`src/rtl/sw_reg_bank.sv`:
```
// sw_reg_bank: Wishbone slave exposing NUM_REGS byte-maskable control registers
// plus one read-only status word at offset NUM_REGS.
module sw_reg_bank #(
  parameter int BUS_DATA_WIDTH = 32,
  parameter int BUS_ADDR_WIDTH = 8,
  parameter logic [BUS_ADDR_WIDTH-1:0] DEV_BASE_ADDR = '0,
  parameter int NUM_REGS = 4,
  parameter logic [NUM_REGS*BUS_DATA_WIDTH-1:0] RESET_VALUE = '0
) (
  input  logic                               wb_clk_i,
  input  logic                               wb_rst_i,
  input  logic                               wbs_cyc_i,
  input  logic                               wbs_stb_i,
  input  logic                               wbs_we_i,
  input  logic [BUS_DATA_WIDTH/8-1:0]        wbs_sel_i,
  input  logic [BUS_ADDR_WIDTH-1:0]          wbs_adr_i,
  input  logic [BUS_DATA_WIDTH-1:0]          wbs_dat_i,
  output logic [BUS_DATA_WIDTH-1:0]          wbs_dat_o,
  output logic                               wbs_ack_o,
  output logic                               wbs_err_o,
  output logic [NUM_REGS*BUS_DATA_WIDTH-1:0] fabric_data_o,
  output logic [NUM_REGS-1:0]                fabric_wr_o,
  input  logic [BUS_DATA_WIDTH-1:0]          fabric_status_i
);
  localparam int BYTE_ENABLES = BUS_DATA_WIDTH/8;
  localparam int IW = NUM_REGS > 1 ? $clog2(NUM_REGS) : 1;
  typedef enum logic {IDLE, RESP} state_t;
  state_t state, state_nx;
  logic [NUM_REGS-1:0][BUS_DATA_WIDTH-1:0] regs;
  logic [BUS_ADDR_WIDTH-1:0] offset;
  logic [32:0] off_x;
  logic [IW-1:0] idx;
  logic [BUS_DATA_WIDTH-1:0] wmask;
  logic in_win, req, is_status, active;
  assign offset = wbs_adr_i - DEV_BASE_ADDR;
  assign off_x = 33'(offset);
  assign in_win = wbs_adr_i >= DEV_BASE_ADDR && off_x <= 33'(NUM_REGS);
  assign active = wbs_cyc_i && wbs_stb_i;
  assign req = state == IDLE && active && in_win;
  assign is_status = off_x == 33'(NUM_REGS);
  assign idx = offset[IW-1:0];
  assign fabric_data_o = regs;
  for (genvar b = 0; b < BYTE_ENABLES; b++) begin : g_mask
    assign wmask[8*b +: 8] = {8{wbs_sel_i[b]}};
  end
  // RESP is left only once the master drops cyc or stb, so a held strobe cannot start a second access
  always_comb begin
    state_nx = req || (state == RESP && active) ? RESP : IDLE;
  end
  always_ff @(posedge wb_clk_i or posedge wb_rst_i) begin
    if (wb_rst_i) begin
      state       <= IDLE;
      wbs_ack_o   <= 1'b0;
      wbs_err_o   <= 1'b0;
      wbs_dat_o   <= '0;
      fabric_wr_o <= '0;
      regs        <= RESET_VALUE;
    end else begin
      state       <= state_nx;
      fabric_wr_o <= '0;
      if (req) begin
        wbs_ack_o <= !(is_status && wbs_we_i);
        wbs_err_o <= is_status && wbs_we_i;
        if (!wbs_we_i) begin
          wbs_dat_o <= is_status ? fabric_status_i : regs[idx];
        end else if (!is_status) begin
          regs[idx]        <= (regs[idx] & ~wmask) | (wbs_dat_i & wmask);
          fabric_wr_o[idx] <= |wbs_sel_i;
        end
      end else if (!active) begin
        wbs_ack_o <= 1'b0;
        wbs_err_o <= 1'b0;
      end
    end
  end
endmodule

```
`config.mk`:
```
export PLATFORM = ihp-sg13g2
export DESIGN_NAME = sw_reg_bank
export DESIGN_NICKNAME = d
export VERILOG_FILES = /design/src/rtl/sw_reg_bank.sv
export SDC_FILE = /design/constraint.sdc
export NUM_CORES = 1
export LEC_CHECK = 0
export BUFFER_PORTS_ARGS = -buffer_cell sg13g2_buf_4
export CAP_MARGIN = 20
export CORE_MARGIN = 22
export CORE_UTILIZATION = 58
export CTS_CLUSTER_SIZE = 6
export DETAILED_ROUTE_END_ITERATION = 16
export GPL_TIMING_DRIVEN = 0
export PLACE_DENSITY = 0.95
export SYNTH_ARGS = -nofsm -noshare
export SYNTH_HDL_FRONTEND = slang
export SYNTH_SLANG_ARGS = --single-unit
```
`constraint.sdc`:
```
create_clock -name wb_clk_i -period 7.2 [get_ports wb_clk_i]
set_input_delay 0 -clock wb_clk_i [delete_from_list [all_inputs] [get_ports wb_clk_i]]
set_output_delay 0 -clock wb_clk_i [all_outputs]
set_load 0.01 [all_outputs]
```
==> flow_summary.rst <==
.. list-table::
   :header-rows: 1

   * - Metric
     - Value
   * - Total wire length
     - 45.1 mm
   * - Count of input and output buffers
     - 243
   * - Total number of H-tree levels
     - 5
   * - Tapcells
     - 0
   * - Largest delay contributor family on the critical path
     - buffers and inverters
   * - Initial antenna violation count
     - 0
   * - Switching Share
     - 0.164
   * - Internal power summed over all cells
     - 2010 µW
   * - Period utilization
     - 0.235
   * - First-pass GRT wire length
     - 63.4 mm
   * - Setup Viol. Count Final
     - 0
   * - Number of violations reported at the end of detailed-routing iteration 0
     - 417
   * - Cell with the largest stage delay on the worst path
     - nor4_2
   * - Synthesis-stage register bit count
     - 167
   * - Antenna-violating nets left
     - 0
   * - MaxCap Viol Count
     - 0
   * - Gate count after technology mapping
     - 674
   * - CP startpoint kind
     - input port
   * - Status
     - finished with violations
   * - Tmin final
     - 1.69 ns
   * - Power per cell area
     - 111 nW/µm²
   * - Count of antenna diodes in the layout
     - 0
   * - Type of the most critical hold path
     - in -> reg
   * - Critical path endpoint category
     - flip-flop
   * - Fraction of layout cells with a size suffix above 1
     - 0.305
   * - Cell area after synthesis
     - 15,500 µm²
   * - Maximum number of pins on one net before global-route repair
     - 17
   * - Via count of the first global-routing pass
     - 7,255
   * - Slew at the pin with the worst max-slew slack
     - 0.505 ns
   * - Net count after synthesis
     - 755
   * - Quantity of hold-fixing buffers added after cts
     - 44
   * - Post-place instance area
     - 19,400 µm²
   * - CP Class
     - in -> reg
   * - Grt ovf
     - 0
   * - Number of nets in the layout
     - 1,156
   * - Share of total power in sequential cells
     - 0.531
   * - Setup_tns
     - 0 ns
   * - Initial DRT Pass Iterations
     - 6
   * - Avg Inst Size Synth
     - 22.9 µm²
   * - Total Die Area
     - 43,000 µm²
   * - Arr. time, crit path
     - 1.94 ns
   * - Standard cell core area
     - 26,400 µm²
   * - Number of buffers inserted during clock tree synthesis
     - 49
   * - Post-CTS clock slew at the launch and capture registers of the worst setup and hold paths
     - 0.03 ns
   * - TritonCTS clock tree
     - built
   * - Post-synthesis sequential area ratio
     - 0.529
   * - Cell type with the highest occurrence count on the critical path
     - buf_8
   * - Worst-case clock buffer depth
     - 3
   * - Relative slew slack
     - 0.799
   * - Util after Layout
     - 0.821
   * - Die Span X
     - 207 µm
   * - Count of cell types in the netlist
     - 26
   * - Warnings, synthesis
     - 1
   * - Share of power burned in the clock network
     - 0.406
   * - Critical path cell sequence
     - dlygate4sd3_1, buf_4, and2_1, nand3b_1, buf_8, nor4_2, buf_8, buf_1, mux2_1
   * - Layout overhead on the synthesized area
     - 40.4%
   * - DIE HEIGHT
     - 207 µm
   * - Data required, critical path
     - 7.45 ns
   * - Combinational cell fraction of total power
     - 0.064
   * - Number of sinks driven by the clock tree
     - 167
   * - Number of vias in the routed layout
     - 7,060
   * - Overall track demand over capacity in global routing
     - 0.137
   * - Final GP Congestion
     - 0.604
   * - Post-cts repair resize count
     - 0
   * - Drt wl/cell
     - 41.8 µm
   * - Count of boundary I/O pins
     - 247
   * - Max rail drop VDD
     - 2480 µV
   * - Filler Cell Count
     - 845
   * - Detailed placement HPWL
     - 31.9 mm
   * - Vias per cell
     - 6.54
   * - Insertion delay to the later sink of the worst-skew pair
     - 0.38 ns
   * - Leak
     - 0.538 µW
   * - Site Rows
     - 43
   * - Switching power of the nets
     - 394 µW
   * - CP peak stage delay
     - 0.40 ns
   * - Root buffer cell
     - buf_8
   * - Unrepaired setup endpoints after global routing
     - no
   * - Top-area cell type share of the netlist area
     - 0.529
   * - Most frequent cells in the layout
     - 285 x mux2_1, 246 x buf_4, 167 x dfrbpq_1
   * - Maximum clock skew at final layout
     - 0.00724 ns
   * - Maximum clock frequency
     - 0.591 GHz
   * - Fin area
     - 21,700 µm²
   * - Initial Utilization
     - 0.584
   * - Cell types occupying the most area after synthesis
     - dfrbpq_1 53%, mux2_1 33%, nor2_1 3.1%
   * - Most common library cell in the layout ignoring fill and taps
     - mux2_1
   * - Max-fanout violation count
     - 1
   * - Number of buffer and inverter stages on the critical path
     - 5
   * - Most area-hungry cell type in the Yosys netlist
     - dfrbpq_1
   * - Crit path max fanout
     - 8
   * - Remaining routing DRC violations
     - 0
   * - Number of hold-slack violations in the final timing report
     - 0
   * - Final Max Tran Viols
     - 0
   * - Violations in the final reports
     - fanout limit
   * - Post-CTS setup-driven buffer insertion count
     - 0
   * - Most instantiated flip-flop cell in the synthesis netlist
     - dfrbpq_1
## metal layers
metal / up-vias / wire [µm] / GRT usage
Metal1: 3326 / - / -
Metal5: - / 67 / 0
Metal2: 3443 / 22900 / 0.349
Metal3: 281 / 20100 / 0.212
Metal4: 10 / 2060 / 0.00428
## registers in the layout (all words and copies together), names as in the netlist
| name | flops |
|---|---|
| fabric_data_o | 128 |
| fabric_wr_o | 4 |
| state | 1 |
| wbs_ack_o | 1 |
| wbs_dat_o | 32 |
| wbs_err_o | 1 |
## power groups by stage
stage / sequential, µW / combinational [µW] / clock, µW
finish: 1280 / 153 / 977
global route: 1280 / 162 / 1020
CTS: 1280 / 149 / 970
detailed placement: 1290 / 133 / 0
global placement: 1300 / 122 / 0
floorplan: 1300 / 67.0 / 0
## final cells by class
| cell class | count | area (µm²) | share of cell area |
|---|---|---|---|
| plain buffers | 49 | 559 | 0.0257 |
| clock buffers | 49 | 1500 | 0.0693 |
| clock inverters | 7 | 38.1 | 0.00176 |
| inverters | 3 | 16.3 | 0.000752 |
| multi-input cells | 455 | 6700 | 0.309 |
| flip-flops and latches | 167 | 8180 | 0.377 |
| repair buffers | 350 | 4700 | 0.217 |
## tightest hold or removal path, stage by stage
cell and delay (ns):
buf_4 0.06, nand2b_1 0.08, o21ai_1 0.04, nor2_1 0.06, mux2_1 0.12
## metrics by stage
step	hold WS [ns]	std cells	worst slack, ns	power (µW)
2_1_floorplan	0.123	674	4.15	1360
4_1_cts	0.00157	1080	5.54	2400
6_report	0.0184	1080	5.51	2410
3_5_place_dp	0.228	980	5.39	1420
3_3_place_gp	0.223	917	3.12	1420
5_1_grt	0.0158	1080	5.45	2460
## synth_stat cells, types with 3 or more instances
master    count
mux2_2        4
nor4_1        3
mux2_1      285
inv_1         3
buf_1        22
buf_2        16
nand2b_1     39
nor4_2        3
dfrbpq_1    167
nor2_1       65
o21ai_1      35
and2_1        3
buf_8         7
buf_4         3
or2_1         4
## worst paths after layout
path / endpoint / slack (ns) / from / cells past startpoint
min in group asynchronous: wbs_dat_o[29] / 0.32 / wb_rst_i / 4
max reg2reg: fabric_data_o[22] / 5.53 / state / 6
max in group asynchronous: fabric_data_o[115] / 6.27 / wb_rst_i / 6
min: fabric_data_o[17] / 0.02 / wbs_dat_i[17] / 5
min reg2reg: wbs_dat_o[20] / 0.32 / wbs_dat_o[20] / 1
max: fabric_data_o[22] / 5.51 / wbs_cyc_i / 9
## logic make-up after synthesis
family                 count (synthesis)  share of synthesized area
AO/OA/AOI/OAI                         35                     0.0205
flip-flops                           167                      0.529
AND/OR/NAND/NOR                      131                     0.0734
multiplexers                         289                      0.340
buffers and inverters                 52                     0.0372
No activity file was read; power rests on OpenSTA's default activity.
